This run uses the ASAP7 PDK with modified .lib files. The gates' delay, capacitance and power values were changed, so the results differ from those of the original ASAP7. The other PDK files (.lef, .gds, wire RC) are unchanged.

## src/rtl/mem_access_ctrl.sv

```systemverilog
// mem_access_ctrl: single-outstanding load/store front-end to a 1-cycle-latency RAM
// with error flagging for out-of-range addresses and saturating op counters.
module mem_access_ctrl #(
  parameter int addr_size = 8,
  parameter int data_size = 8,
  parameter int mem_depth = 256,
  parameter int cnt_size  = 16
) (
  input  logic                 clk,
  input  logic                 rst,
  input  logic                 req_valid,
  output logic                 req_ready,
  input  logic                 req_we,
  input  logic [addr_size-1:0] req_addr,
  input  logic [data_size-1:0] req_wdata,
  output logic                 resp_valid,
  input  logic                 resp_ready,
  output logic                 resp_we,
  output logic                 resp_err,
  output logic [data_size-1:0] resp_rdata,
  output logic                 ram_write_en,
  output logic [addr_size-1:0] ram_write_adress,
  output logic [data_size-1:0] ram_data_in,
  output logic                 ram_rd_en,
  output logic [addr_size-1:0] ram_rd_adress,
  input  logic [data_size-1:0] ram_data_out,
  output logic [cnt_size-1:0]  rd_count,
  output logic [cnt_size-1:0]  wr_count
);
  typedef enum logic [1:0] {IDLE, ISSUE, CAPTURE, RESP} state_t;
  localparam logic [addr_size:0] depth_c = (addr_size+1)'(mem_depth);
  state_t state_q;
  logic   we_q;
  logic   in_range;
  assign in_range  = {1'b0, req_addr} < depth_c;
  assign req_ready = state_q == IDLE;
  // Enables are raised at the accept edge so they are high for exactly the ISSUE cycle.
  always_ff @(posedge clk) begin
    if (rst) begin
      state_q          <= IDLE;
      we_q             <= 1'b0;
      resp_valid       <= 1'b0;
      resp_we          <= 1'b0;
      resp_err         <= 1'b0;
      resp_rdata       <= '0;
      ram_write_en     <= 1'b0;
      ram_write_adress <= '0;
      ram_data_in      <= '0;
      ram_rd_en        <= 1'b0;
      ram_rd_adress    <= '0;
      rd_count         <= '0;
      wr_count         <= '0;
    end else begin
      case (state_q)
        IDLE: if (req_valid) begin
          we_q       <= req_we;
          resp_we    <= req_we;
          resp_err   <= !in_range;
          resp_rdata <= '0;
          if (in_range) begin
            ram_write_en <= req_we;
            ram_rd_en    <= !req_we;
            if (req_we) begin
              ram_write_adress <= req_addr;
              ram_data_in      <= req_wdata;
            end else ram_rd_adress <= req_addr;
            state_q <= ISSUE;
          end else begin
            resp_valid <= 1'b1;
            state_q    <= RESP;
          end
        end
        ISSUE: begin
          ram_write_en <= 1'b0;
          ram_rd_en    <= 1'b0;
          resp_valid   <= we_q;
          state_q      <= we_q ? RESP : CAPTURE;
        end
        CAPTURE: begin
          resp_rdata <= ram_data_out;
          resp_valid <= 1'b1;
          state_q    <= RESP;
        end
        RESP: if (resp_ready) begin
          resp_valid <= 1'b0;
          state_q    <= IDLE;
          if (!resp_err && resp_we && wr_count != '1) wr_count <= wr_count + cnt_size'(1);
          if (!resp_err && !resp_we && rd_count != '1) rd_count <= rd_count + cnt_size'(1);
        end
        default: state_q <= IDLE;
      endcase
    end
  end
endmodule

```

## config.mk

```make
export PLATFORM = asap7
export DESIGN_NAME = mem_access_ctrl
export DESIGN_NICKNAME = d
export VERILOG_FILES = /design/src/rtl/mem_access_ctrl.sv
export SDC_FILE = /design/constraint.sdc
export NUM_CORES = 1
export LEC_CHECK = 0
export BUFFER_PORTS_ARGS = -buffer_cell BUFx4_ASAP7_75t_R
export CAP_MARGIN = 20
export CORE_MARGIN = 1.2
export CORE_UTILIZATION = 54
export CORNER = TC
export DETAILED_ROUTE_END_ITERATION = 8
export PLACE_DENSITY = 0.91
export SLEW_MARGIN = 25
export SYNTH_ARGS = -nofsm -noshare
export SYNTH_HDL_FRONTEND = slang
export SYNTH_SLANG_ARGS = --single-unit
export TC_NLDM_LIB_FILES = /design/modified/asap7sc7p5t_AO_RVT_TT_nldm_211120.lib /design/modified/asap7sc7p5t_INVBUF_RVT_TT_nldm_220122.lib /design/modified/asap7sc7p5t_OA_RVT_TT_nldm_211120.lib /design/modified/asap7sc7p5t_SIMPLE_RVT_TT_nldm_211120.lib /design/modified/asap7sc7p5t_SEQ_RVT_TT_nldm_220123.lib
```

## constraint.sdc

```tcl
# times in ps, capacitances in fF
create_clock -name clk -period 190 [get_ports clk]
set_clock_uncertainty 15 [all_clocks]
set_input_delay 0 -clock clk [delete_from_list [all_inputs] [get_ports clk]]
set_output_delay 0 -clock clk [all_outputs]
set_load 1 [all_outputs]
```

## asap7_excerpts/config.mk

```make
# From asap7/config.mk (excerpt)
# A value set with ?= is a default, which the design's own settings replace.
export DONT_USE_CELLS          = *x1p*_ASAP7* *xp*_ASAP7*
export DONT_USE_CELLS          += SDF* ICG*
export IO_PLACER_H             ?= M4
export IO_PLACER_V             ?= M5
export PLACE_DENSITY ?= 0.60
export MIN_ROUTING_LAYER       ?= M2
export MIN_CLK_ROUTING_LAYER   ?= M4
export MAX_ROUTING_LAYER       ?= M7
```

## asap7_excerpts/tech.lef

```lef
# From asap7/lef/asap7_tech_1x_201209.lef (excerpt)
LAYER M1
  TYPE ROUTING ;
  DIRECTION VERTICAL ;
  PITCH 0.036 ;
  WIDTH 0.018 ;
END M1
LAYER M2
  TYPE ROUTING ;
  DIRECTION HORIZONTAL ;
  WIDTH 0.018 ;
  PITCH 0.045 0.036 ;
END M2
LAYER M3
  TYPE ROUTING ;
  DIRECTION VERTICAL ;
  PITCH 0.036 ;
  WIDTH 0.018 ;
END M3
LAYER M4
  TYPE ROUTING ;
  DIRECTION HORIZONTAL ;
  PITCH 0.048 ;
  WIDTH 0.024 ;
END M4
LAYER M5
  TYPE ROUTING ;
  DIRECTION VERTICAL ;
  PITCH 0.048 ;
  WIDTH 0.024 ;
END M5
LAYER M6
  TYPE ROUTING ;
  DIRECTION HORIZONTAL ;
  PITCH 0.064 ;
  WIDTH 0.032 ;
END M6
LAYER M7
  TYPE ROUTING ;
  DIRECTION VERTICAL ;
  PITCH 0.064 ;
  WIDTH 0.032 ;
  TYPE ROUTING ;
  DIRECTION VERTICAL ;
END M7
# From asap7/lef/asap7sc7p5t_28_R_1x_220121a.lef (excerpt)
SITE asap7sc7p5t
  CLASS CORE ;
  SIZE 0.054 BY 0.270 ;
END asap7sc7p5t
```

## asap7_excerpts/setRC.tcl

```tcl
# From asap7/setRC.tcl (excerpt)
# Resistance in kohm and capacitance in fF, per um of wire. Final timing uses extracted values instead.
set_layer_rc -layer M2 -resistance 4.62311E-02 -capacitance 1.84542E-01
set_layer_rc -layer M3 -resistance 3.63251E-02 -capacitance 1.53955E-01
set_layer_rc -layer M4 -resistance 2.03083E-02 -capacitance 1.89434E-01
set_layer_rc -layer M5 -resistance 1.93005E-02 -capacitance 1.71593E-01
set_layer_rc -layer M6 -resistance 1.18619E-02 -capacitance 1.76146E-01
set_layer_rc -layer M7 -resistance 1.25311E-02 -capacitance 1.47030E-01
set_wire_rc -signal -resistance 3.23151E-02 -capacitance 1.73323E-01
set_wire_rc -clock -resistance 5.13971E-02 -capacitance 1.44549E-01
```

## asap7_excerpts/modified/cells.lib

```liberty
/* modified .lib: these are not the original PDK's values */
/* Excerpt of the modified library that the flow read. Cells: for some kinds of gate, the type with
   the most total area after synthesis of the first run. It also covers part of the worst setup path
   after synthesis of the first run. Some of that path's arcs have their delay table, with only the
   index points near the path's slews and loads. Further tables are examples, with their first few
   index points only. All files have the units and conditions of the first. Other cells, attributes
   and tables are omitted. */
/* /design/modified/asap7sc7p5t_AO_RVT_TT_nldm_211120.lib (modified) */
library (asap7sc7p5t_AO_RVT_TT_nldm_211120) {
  delay_model : table_lookup;
  capacitive_load_unit (1,ff);
  leakage_power_unit : "1pW";
  time_unit : "1ps";
  voltage_unit : "1V";
  nom_voltage : 0.7;
  lu_table_template (delay_template_7x7_x1) {
    variable_1 : input_net_transition;
    variable_2 : total_output_net_capacitance;
  }
  cell (AO21x1_ASAP7_75t_R) {
    area : 0.08748;
    leakage_power () {
      value : 55.8132;
    }
    pin (Y) {
      direction : output;
      function : "(A1 * A2) + (B)";
      timing () {
        related_pin : "A2";
        timing_sense : positive_unate;
        timing_type : combinational;
        cell_rise (delay_template_7x7_x1) {
          index_1 ("10, 20, 40");
          index_2 ("0.72, 1.44");
          values ( \
            "9.71448, 11.4606", \
            "11.2482, 12.988", \
            "13.3741, 15.1597" \
          );
        }
      }
    }
    pin (A1) {
      direction : input;
      capacitance : 0.606067;
      rise_capacitance : 0.606067;
      fall_capacitance : 0.596752;
    }
    pin (A2) {
      direction : input;
      capacitance : 0.621322;
      rise_capacitance : 0.621322;
      fall_capacitance : 0.620875;
    }
    pin (B) {
      direction : input;
      capacitance : 0.622103;
      rise_capacitance : 0.615316;
      fall_capacitance : 0.622103;
    }
  }
}
/* /design/modified/asap7sc7p5t_INVBUF_RVT_TT_nldm_220122.lib (modified) */
library (asap7sc7p5t_INVBUF_RVT_TT_nldm_211120) {
  lu_table_template (delay_template_7x7_x1) {
    variable_1 : input_net_transition;
    variable_2 : total_output_net_capacitance;
  }
  power_lut_template (power_template_7x7_x1) {
    variable_1 : input_transition_time;
    variable_2 : total_output_net_capacitance;
  }
  cell (BUFx2_ASAP7_75t_R) {
    area : 0.0729;
    leakage_power () {
      value : 80.4913;
    }
    pin (Y) {
      direction : output;
      function : "A";
    }
    pin (A) {
      direction : input;
      capacitance : 0.528936;
      rise_capacitance : 0.528936;
      fall_capacitance : 0.528888;
    }
  }
  cell (BUFx6f_ASAP7_75t_R) {
    area : 0.1458;
    pin (Y) {
      direction : output;
      function : "A";
      timing () {
        related_pin : "A";
        timing_sense : positive_unate;
        timing_type : combinational;
        cell_fall (delay_template_7x7_x1) {
          index_1 ("10, 20");
          index_2 ("5.76, 11.52");
          values ( \
            "13.1579, 15.6444", \
            "15.4961, 17.9828" \
          );
        }
      }
    }
    pin (A) {
      direction : input;
      capacitance : 1.19084;
      rise_capacitance : 1.18967;
      fall_capacitance : 1.19084;
    }
  }
  cell (INVx1_ASAP7_75t_R) {
    area : 0.04374;
    leakage_power () {
      value : 45.0197;
    }
    pin (Y) {
      direction : output;
      function : "!A";
      timing () {
        related_pin : "A";
        timing_sense : negative_unate;
        timing_type : combinational;
        cell_rise (delay_template_7x7_x1) {
          index_1 ("5, 10");
          index_2 ("0.72, 1.44, 2.88");
          values ( \
            "3.59172, 5.11745, 8.09926", \
            "4.52367, 6.04027, 9.00271" \
          );
        }
      }
      internal_power () {
        related_pin : "A";
        rise_power (power_template_7x7_x1) {
          index_1 ("5, 10, 20");
          index_2 ("0.72, 1.44");
          values ( \
            "0.0948293, 0.0973105", \
            "0.0906649, 0.0930056", \
            "0.0892047, 0.0906844" \
          );
        }
      }
    }
    pin (A) {
      direction : input;
      capacitance : 0.694319;
      rise_capacitance : 0.694319;
      fall_capacitance : 0.694005;
    }
  }
}
/* /design/modified/asap7sc7p5t_OA_RVT_TT_nldm_211120.lib (modified) */
library (asap7sc7p5t_OA_RVT_TT_nldm_211120) {
  lu_table_template (delay_template_7x7_x1) {
    variable_1 : input_net_transition;
    variable_2 : total_output_net_capacitance;
  }
  power_lut_template (power_template_7x7_x1) {
    variable_1 : input_transition_time;
    variable_2 : total_output_net_capacitance;
  }
  cell (OA211x2_ASAP7_75t_R) {
    area : 0.11664;
    leakage_power () {
      value : 87.1453;
    }
    pin (Y) {
      direction : output;
      function : "(A1 * B * C) + (A2 * B * C)";
      timing () {
        related_pin : "A1";
        timing_sense : positive_unate;
        timing_type : combinational;
        cell_rise (delay_template_7x7_x1) {
          index_1 ("5, 10");
          index_2 ("1.44, 2.88");
          values ( \
            "18.2344, 21.1364", \
            "19.2111, 22.1166" \
          );
        }
      }
      internal_power () {
        related_pin : "C";
        when : "(!A1 * A2 * B)";
        rise_power (power_template_7x7_x1) {
          index_1 ("5, 10, 20");
          index_2 ("1.44, 2.88, 5.76");
          values ( \
            "0.151434, 0.156409, 0.162764", \
            "0.149848, 0.154934, 0.161726", \
            "0.148719, 0.153415, 0.159798" \
          );
        }
      }
    }
    pin (A1) {
      direction : input;
      capacitance : 0.395355;
      rise_capacitance : 0.39133;
      fall_capacitance : 0.395355;
    }
    pin (A2) {
      direction : input;
      capacitance : 0.418695;
      rise_capacitance : 0.418487;
      fall_capacitance : 0.418695;
    }
    pin (B) {
      direction : input;
      capacitance : 0.318988;
      rise_capacitance : 0.318988;
      fall_capacitance : 0.313915;
    }
    pin (C) {
      direction : input;
      capacitance : 0.327608;
      rise_capacitance : 0.327608;
      fall_capacitance : 0.320643;
    }
  }
}
/* /design/modified/asap7sc7p5t_SIMPLE_RVT_TT_nldm_211120.lib (modified) */
library (asap7sc7p5t_SIMPLE_RVT_TT_nldm_211120) {
  lu_table_template (delay_template_7x7_x1) {
    variable_1 : input_net_transition;
    variable_2 : total_output_net_capacitance;
  }
  cell (AND2x2_ASAP7_75t_R) {
    area : 0.08748;
    leakage_power () {
      value : 133.31;
    }
    pin (Y) {
      direction : output;
      function : "(A * B)";
    }
    pin (A) {
      direction : input;
      capacitance : 0.488159;
      rise_capacitance : 0.488159;
      fall_capacitance : 0.474804;
    }
    pin (B) {
      direction : input;
      capacitance : 0.531585;
      rise_capacitance : 0.531285;
      fall_capacitance : 0.531585;
    }
  }
  cell (AND3x4_ASAP7_75t_R) {
    area : 0.20412;
    pin (Y) {
      direction : output;
      function : "(A * B * C)";
      timing () {
        related_pin : "C";
        timing_sense : positive_unate;
        timing_type : combinational;
        cell_rise (delay_template_7x7_x1) {
          index_1 ("5, 10, 20");
          index_2 ("2.88, 5.76");
          values ( \
            "26.0221, 29.951", \
            "27.1539, 31.0909", \
            "29.0275, 32.9504" \
          );
        }
      }
    }
    pin (A) {
      direction : input;
      capacitance : 1.00486;
      rise_capacitance : 1.00343;
      fall_capacitance : 1.00486;
    }
    pin (B) {
      direction : input;
      capacitance : 0.962371;
      rise_capacitance : 0.962371;
      fall_capacitance : 0.925536;
    }
    pin (C) {
      direction : input;
      capacitance : 0.994639;
      rise_capacitance : 0.994639;
      fall_capacitance : 0.956734;
    }
  }
  cell (NAND2x1_ASAP7_75t_R) {
    area : 0.08748;
    leakage_power () {
      value : 46.5301;
    }
    pin (Y) {
      direction : output;
      function : "(!A) + (!B)";
      timing () {
        related_pin : "A";
        timing_sense : negative_unate;
        timing_type : combinational;
        cell_rise (delay_template_7x7_x1) {
          index_1 ("5, 10");
          index_2 ("0.72, 1.44, 2.88");
          values ( \
            "8.19791, 10.5396, 15.107", \
            "9.55307, 11.9717, 16.5238" \
          );
        }
      }
    }
    pin (A) {
      direction : input;
      capacitance : 0.742637;
      rise_capacitance : 0.742637;
      fall_capacitance : 0.715478;
    }
    pin (B) {
      direction : input;
      capacitance : 0.742748;
      rise_capacitance : 0.741632;
      fall_capacitance : 0.742748;
    }
  }
  cell (NOR2x1_ASAP7_75t_R) {
    area : 0.08748;
    leakage_power () {
      value : 50.0583;
    }
    pin (Y) {
      direction : output;
      function : "(!A * !B)";
    }
    pin (A) {
      direction : input;
      capacitance : 0.991346;
      rise_capacitance : 0.954106;
      fall_capacitance : 0.991346;
    }
    pin (B) {
      direction : input;
      capacitance : 1.00701;
      rise_capacitance : 1.00701;
      fall_capacitance : 1.00456;
    }
  }
  cell (NOR2x2_ASAP7_75t_R) {
    area : 0.1458;
    pin (Y) {
      direction : output;
      function : "(!A * !B)";
      timing () {
        related_pin : "A";
        timing_sense : negative_unate;
        timing_type : combinational;
        cell_rise (delay_template_7x7_x1) {
          index_1 ("5, 10");
          index_2 ("1.44, 2.88");
          values ( \
            "8.67075, 11.3301", \
            "10.0573, 12.7339" \
          );
        }
      }
    }
    pin (A) {
      direction : input;
      capacitance : 1.91148;
      rise_capacitance : 1.84401;
      fall_capacitance : 1.91148;
    }
    pin (B) {
      direction : input;
      capacitance : 2.03032;
      rise_capacitance : 2.03032;
      fall_capacitance : 2.02308;
    }
  }
  cell (OR3x1_ASAP7_75t_R) {
    area : 0.08748;
    leakage_power () {
      value : 42.4782;
    }
    pin (Y) {
      direction : output;
      function : "(A) + (B) + (C)";
      timing () {
        related_pin : "A";
        timing_sense : positive_unate;
        timing_type : combinational;
        cell_rise (delay_template_7x7_x1) {
          index_1 ("5, 10, 20");
          index_2 ("0.72, 1.44, 2.88");
          values ( \
            "7.98282, 9.819, 13.3084", \
            "8.98824, 10.8209, 14.3159", \
            "10.7132, 12.5504, 16.0492" \
          );
        }
      }
    }
    pin (A) {
      direction : input;
      capacitance : 0.615169;
      rise_capacitance : 0.615169;
      fall_capacitance : 0.612988;
    }
    pin (B) {
      direction : input;
      capacitance : 0.575184;
      rise_capacitance : 0.563413;
      fall_capacitance : 0.575184;
    }
    pin (C) {
      direction : input;
      capacitance : 0.575482;
      rise_capacitance : 0.562612;
      fall_capacitance : 0.575482;
    }
  }
  cell (TIELOx1_ASAP7_75t_R) {
    area : 0.04374;
    leakage_power () {
      value : 1.37414;
    }
    pin (L) {
      direction : output;
      function : "0";
    }
  }
  cell (XNOR2x2_ASAP7_75t_R) {
    area : 0.16038;
    leakage_power () {
      value : 104.076;
    }
    pin (Y) {
      direction : output;
      function : "(A * B) + (!A * !B)";
      timing () {
        related_pin : "A";
        timing_sense : positive_unate;
        timing_type : combinational;
        when : "B";
        cell_rise (delay_template_7x7_x1) {
          index_1 ("5, 10");
          index_2 ("1.44, 2.88, 5.76");
          values ( \
            "11.3955, 13.3186, 16.6213", \
            "11.9963, 13.9192, 17.2225" \
          );
        }
      }
    }
    pin (A) {
      direction : input;
      capacitance : 1.03101;
      rise_capacitance : 1.0265;
      fall_capacitance : 1.03101;
    }
    pin (B) {
      direction : input;
      capacitance : 0.996769;
      rise_capacitance : 0.996769;
      fall_capacitance : 0.885916;
    }
  }
}
/* /design/modified/asap7sc7p5t_SEQ_RVT_TT_nldm_220123.lib (modified) */
library (asap7sc7p5t_SEQ_RVT_TT_nldm_220123) {
  lu_table_template (delay_template_7x7) {
    variable_1 : input_net_transition;
    variable_2 : total_output_net_capacitance;
  }
  power_lut_template (passive_power_template_7x1) {
    variable_1 : input_transition_time;
  }
  cell (DFFHQNx1_ASAP7_75t_R) {
    area : 0.2916;
    leakage_power () {
      value : 98.7869;
    }
    pin (QN) {
      direction : output;
      function : "IQN";
      timing () {
        related_pin : "CLK";
        timing_sense : non_unate;
        timing_type : rising_edge;
        cell_fall (delay_template_7x7) {
          index_1 ("5, 10, 20");
          index_2 ("0.72, 1.44");
          values ( \
            "24.5141, 27.3397", \
            "25.4531, 28.2779", \
            "27.2196, 30.0453" \
          );
        }
      }
    }
    pin (CLK) {
      direction : input;
      capacitance : 0.427262;
      rise_capacitance : 0.42702;
      fall_capacitance : 0.427262;
      internal_power () {
        when : "(!D * !QN)";
        fall_power (passive_power_template_7x1) {
          index_1 ("5, 10, 20");
          values ( \
            "0.625482, 0.621741, 0.615312" \
          );
        }
      }
    }
    pin (D) {
      direction : input;
      capacitance : 0.50294;
      rise_capacitance : 0.50294;
      fall_capacitance : 0.500135;
    }
    ff (IQN,IQNN) {
      clocked_on : "CLK";
      next_state : "!D";
    }
  }
}
```

# results with the modified .lib
==> The excerpt's cells in the synthesized netlist of the first run <==
{ "synth_cell_usage": {"columns": ["lib_cell", "count", "total_area_um2"], "rows": [
  ["DFFHQNx1", 70, 20.412],
  ["INVx1", 83, 3.630],
  ["OA211x2", 29, 3.383],
  ["BUFx2", 42, 3.062],
  ["AO21x1", 32, 2.799],
  ["AND2x2", 20, 1.750],
  ["XNOR2x2", 9, 1.443],
  ["NOR2x1", 15, 1.312],
  ["OR3x1", 15, 1.312],
  ["NAND2x1", 7, 0.612],
  ["BUFx6f", 2, 0.292],
  ["NOR2x2", 2, 0.292],
  ["AND3x4", 1, 0.204],
  ["TIELOx1", 1, 0.044],
  ["types not in the excerpt (17)", 81, 9.156],
  ["total", 409, 49.703]
]} }

==> Cell delays on the worst setup path before layout of the first run <==
OpenSTA, ideal clock, no wires.
{ "synth_path_start": {"path_kind": "flip-flop to flip-flop", "launch_clk_at_ps": 0.0} }
{ "synth_path_arcs": {"columns": ["lib_cell", "pins", "edges", "input_slew_ps", "fanout", "load_cap_fF", "cell_delay_ps", "t_out_ps"], "rows": [
  ["DFFHQNx1", "CLK -> QN", "rise -> fall", 0.0, 1, 1.19, 25.4, 25.4],
  ["BUFx6f", "A -> Y", "fall -> fall", 12.3, 8, 6.42, 14.0, 39.4],
  ["NOR2x2", "A -> Y", "fall -> rise", 7.9, 3, 2.17, 10.8, 50.2],
  ["AND3x4", "C -> Y", "rise -> rise", 13.3, 9, 5.16, 30.9, 81.1],
  ["AND4x2", "B -> Y", "rise -> rise", 18.2, 3, 2.63, 38.2, 119.3],
  ["AO21x1", "A2 -> Y", "rise -> rise", 20.7, 1, 0.59, 11.0, 130.3],
  ["AND3x2", "C -> Y", "rise -> rise", 5.4, 1, 0.50, 24.0, 154.3]
]} }
{ "synth_capture": {"arrival_time_ps": 154.3, "required_time_ps": 164.4, "setup_slack_ps": 10.1} }

# results with the modified .lib
==> flow_summary.ini, run 1 <==
[route]
vias_per_cell = 6.35
drt-total-wl_mm = 1.19
drtIter0Drc = 73
wl_m2_um = 422
ant_nets = 0
vias = 4190
drt_first_pass_iters = 2
wl_m4_um = 116
wl_m3_um = 601
wire_per_inst_um = 1.80
drc = 0

[grt]
grt.total_usage_pct = 10.1
grt_pass1_vias = 4135
grt_start_max_net_pins = 28
grt.overflow.total = 0
grt_pass1_wl_mm = 1.95
grt.m3_usage_pct = 21.1
gr-usage-m4_pct = 2.59
grt.busiest_layer = M2
m2_usage_pct = 21.4

[worst_setup_path]
start_kind = register
rr_worst_depth = 5
path_class = register to register
regToRegSetupSlack_ps = 8
crit_start = wr_count[0]
rr_endpoint = wr_count[6]
crit_fanout = 4
end_kind = register
crit_arrival_ps = 201
crit_path_end = wr_count[6]
worstReg2RegStart = wr_count[0]
required_ps = 209

[sta]
hold_viol_final = 0
min_period_ps = 182
fmax_ghz = 5.48
slew_viol_final = 0
tightest_slew_ps = 99.5
holdWs_ps = 2.67
relSlewSlack_pct = 68.9
tns_ps = 0
setup_viol = 0
fin_crit_sh_pct = 96.0
rsz0062_at_grt = no

[yosys]
synthCells = 409
yosysTopAreaCell = DFFHQNx1
synth_seq_area_share_pct = 41.1
avgSynthCellArea_um2 = 0.122
synth_top_area_share_pct = 41.1
synth.area.top_cells = DFFHQNx1 (41%), INVx1 (7.3%), OA211x2 (6.8%), BUFx2 (6.2%), AO21x1 (5.6%)
synth_adder_area_share_pct = 0
ys_ff_latch = 70
syn_nets = 438
synth-xor-area-share_pct = 2.90
synth_comb_area_leader = compound AO/OA/AOI/OAI gates
syn-cell-area_um2 = 49.7
ys_types = 31
synth-simple-area-share_pct = 20.1
synth_compound_gate_area_share_pct = 21.7
yosysWarningCount = 1

[power_and_ir_drop]
p_total_mw = 0.918
p_per_area_nw_per_um2 = 13500
leakagePower_nw = 40.6
ir_worst_vdd_mv = 4.91

[cells_and_area]
final_util_pct = 78.1
drive_above_1_share_pct = 53.4
multi_input_area_um2 = 22.3
nets = 616
regArea_um2 = 20.4
final_area_um2 = 68.1
nFillCells = 362
final_cell_mix = BUFx2 (104), BUFx4 (97), INVx1 (83)
final_common_cell = BUFx2
syn_to_final_growth_pct = 37.1
antenna-diode-count = 0

[die]
boundaryPins = 99
rows = 34
die_height_um = 12.0
dieArea_um2 = 144
fp.dieW_um = 12.0
start_util_pct = 57.0
core_area_um2 = 87.2

[placed_design]
placed_area_um2 = 60.1
place_congestion = 0.523
dpl.hpwl_um = 770
io_buffers = 97

[clock_network]
clk_path_buf_depth = 2
cts_tree = built
clk_pin_slew_worst_paths_ps = 24
cts_root_buf = BUFx2
post-cts-setup-buffers = 0
clkSinkCount = 70
clk_latency_ps = 41
numCtsBuffers = 9
cts.htree.levels = 3

[worst_hold_path]
hold_start = req_we
hold_path.class = primary input to register

[job]
cap_violations = 0

[status]
status = completed
[critical path: stages, from the launching register on]
cell and delay, ps:
DFFHQNx1 34, NOR2x1 17, AND3x1 33, AND4x1 41
AND2x2 23, OA21x2 14
[worst min-delay path by stage]
stage | to | slack [ps] | depth (start not counted)
after CTS | state_q[1] | 1 | 6
after global placement | state_q[0] | 8 | 3
final | ram_write_adress[1] | 3 | 4
after floorplan | state_q[0] | -10 | 2
after global routing | ram_write_adress[1] | 0.5 | 4
after detailed placement | state_q[0] | 9 | 3
[sequential cells by signal, indices dropped and copies added (netlist names), 2 cells and up]
register / cells
resp_rdata: 8
ram_data_in: 8
wr_count: 16
ram_rd_adress: 8
state_q: 2
ram_write_adress: 8
rd_count: 16
[metrics by stage]
| stage | worst slack (ps) | std cells |
|---|---|---|
| 2_1_floorplan | 10.1 | 409 |
| 3_3_place_gp | 11.9 | 550 |
| 3_5_place_dp | 8.45 | 550 |
| 4_1_cts | 6.24 | 660 |
| 5_1_grt | 1.21 | 660 |
| 6_report | 7.52 | 660 |
[metal layers]
metal / vias up / share of wire, %
M7: - / 0
M3: 268 / 50
M4: 56 / 9.7
M2: 2195 / 35
M1: 1671 / -
M6: 0 / 0
M5: 0 / 4.3
[timing repair]
| action | 4_1_cts | 5_1_grt |
|---|---|---|
| hold endpoints to repair | 50 | 0 |
| hold buffers | 94 | 0 |
| gates resized for setup | 0 | 1 |
| endpoints found under the setup margin | 0 | 5 |
[power breakdown]
group	internal [mW]	total [mW]	leakage [nW]	switching, mW
Sequential	0.505	0.515	6.65	0.00969
Combinational	0.108	0.192	33.2	0.0838
Clock	0.0586	0.211	0.763	0.153
[cell type report]
class	instances	share of cell area (%)
multi-input cells	210	32.7
inverters	84	5.41
clock inverters	6	0.599
clock buffers	10	1.07
flip-flops and latches	70	30.0
tie cells	1	0.0642
repair buffers	211	27.3
well taps	68	2.91
[logic make-up (layout without fill, tap and decap cells)]
| group | count (synthesis) | count (layout) |
|---|---|---|
| flip-flops | 70 | 70 |
| other | 1 | 1 |
| XOR/XNOR | 9 | 9 |
| AND/OR/NAND/NOR | 104 | 104 |
| AO/OA/AOI/OAI | 97 | 97 |
| buffers and inverters | 128 | 311 |
[Yosys cell counts (all sizes together)]
library cell,instances
INV,84
DFFHQN,70
BUF,44
AO21,32
OA211,29
AND2,21
NOR2,17
OR3,15
AND3,14
OA21,13
OR4,10
OR2,9
XNOR2,9
OAI22,8
NAND2,7
OAI21,6
AOI21,5
AOI221,4
OR5,4
AND4,3
NOR3,3
AND5,1
TIELO,1
(Power assumes the default switching activity.)
==> run 2, diff against run 1 <==
- CORE_ASPECT_RATIO: unset -> 0.7
# results with the modified .lib
==> flow_summary.ini, run 2 (synthesis results as in run 1) <==
[status]
status = completed

[worst_setup_path]
critPathMaxStageDelay_ps = 37
end_kind = register
start_kind = register
cp_cell_sequence = BUFx3 -> AND3x1 -> NAND2x1 -> OA211x2 -> BUFx2
crit_arrival_ps = 207
required_ps = 211
cpMaxStageDelayCell = NAND2x1
crit_fanout = 17
path_class = register to register
crit_start = state_q[1]
worstReg2RegStart = state_q[1]

[cells_and_area]
nets = 614
fin_cells = 648
syn_to_final_growth_pct = 37.1
nFillCells = 410
final_area_um2 = 68.1
final_common_cell = BUFx4
drive_above_1_share_pct = 53.1
antenna-diode-count = 0
top_regs = rd_count x16, wr_count x16
final_util_pct = 76.4
final_cell_mix = BUFx4 (106), BUFx2 (94), INVx1 (83)
regArea_um2 = 20.4
multi_input_area_um2 = 22.2

[clock_network]
cts_tree = built
post-cts-setup-buffers = 0
clkSinkCount = 70
numCtsBuffers = 9
clk_pin_slew_worst_paths_ps = 14
cts_resized = 0
cts_root_buf = BUFx4
clk_latency_ps = 40
clk_path_buf_depth = 2
cts.htree.levels = 3

[placed_design]
post-place-ws_ps = 8.92
dpl.hpwl_um = 775
dp.cells = 538
io_buffers = 97
place_congestion = 0.535
placed_area_um2 = 59.5

[grt]
grt.total_usage_pct = 9.91
grt_start_max_net_pins = 26
grt.overflow.total = 0
grt_pass1_vias = 4073
grt_pass1_wl_mm = 1.87

[die]
boundaryPins = 99
die_height_um = 10.4
fp.dieW_um = 13.9
rows = 29
core_area_um2 = 89.2
dieArea_um2 = 145
start_util_pct = 55.7

[job]
cap_violations = 0

[sta]
slew_viol_final = 0
tightest_slew_ps = 88.8
fmax_ghz = 5.39
holdWs_ps = 3.98
min_period_ps = 186
relSlewSlack_pct = 72.2
fin_ws_ps = 4.37
hold_viol_final = 0
fin_crit_sh_pct = 97.7
setup_viol = 0
tns_ps = 0
rsz0062_at_grt = no

[route]
wire_per_inst_um = 1.77
vias_per_cell = 6.45
drc = 0
drtIter0Drc = 99
drt-total-wl_mm = 1.14
vias = 4182
ant_nets = 0
drt_first_pass_iters = 4

[power_and_ir_drop]
leakagePower_nw = 40.7
p_per_area_nw_per_um2 = 14700
p_total_mw = 1.00
ir_worst_vdd_mv = 5.41

[worst_hold_path]
hold_start = resp_ready
hold_path.class = primary input to register
run 2: cell count changes in the layout (fill, tap and decap cells not counted), sizes merged:
cell  previous run  this run
INV             90        88
run 2: layout make-up:
class	instances	area share [%]
Inverter	84	5.41
Tie cell	1	0.0642
Clock inverter	4	0.471
Multi-Input combinational cell	210	32.6
Sequential cell	70	30.0
Clock buffer	12	2.12
Timing Repair Buffer	209	26.9
Tap cell	58	2.48
run 2: power by group:
group          switching [mW]  internal, mW  leakage (nW)
combinational          0.0827         0.107          32.7
sequential            0.00981         0.510          6.65
clock                   0.151         0.139          1.37
total                   0.243         0.757          40.7
run 2: worst paths after layout:
path / end / slack (ps) / cells past startpoint
max: ram_data_in[4] / 4 / 5
max reg2reg: ram_data_in[4] / 4 / 5
min: state_q[1] / 4 / 6
min reg2reg: rd_count[13] / 18 / 1
run 2: timing repair:
item / in CTS / in global routing
hold buffers: 94 / 0
setup endpoints to repair: 0 / 0
endpoints found under the hold margin: 51 / 0
run 2: layer usage:
layer / part of all wire (%) / wire length, um / GRT usage [%] / vias to the layer above
M7: 0 / 0 / 0 / -
M6: 0 / 0 / 0 / 0
M5: 5.2 / 60 / 3.58 / 0
M4: 9.0 / 103 / 3.13 / 69
M3: 49 / 563 / 20.9 / 269
M2: 36 / 416 / 20.6 / 2177
M1: - / - / - / 1667
run 2: worst max-delay path: cells and delay by family, from the launching register on:
kind,cells,cell delay (ps)
AO/OA/AOI/OAI,1,33
buffers and inverters,2,29
flip-flops,1,33
AND/OR/NAND/NOR,2,71
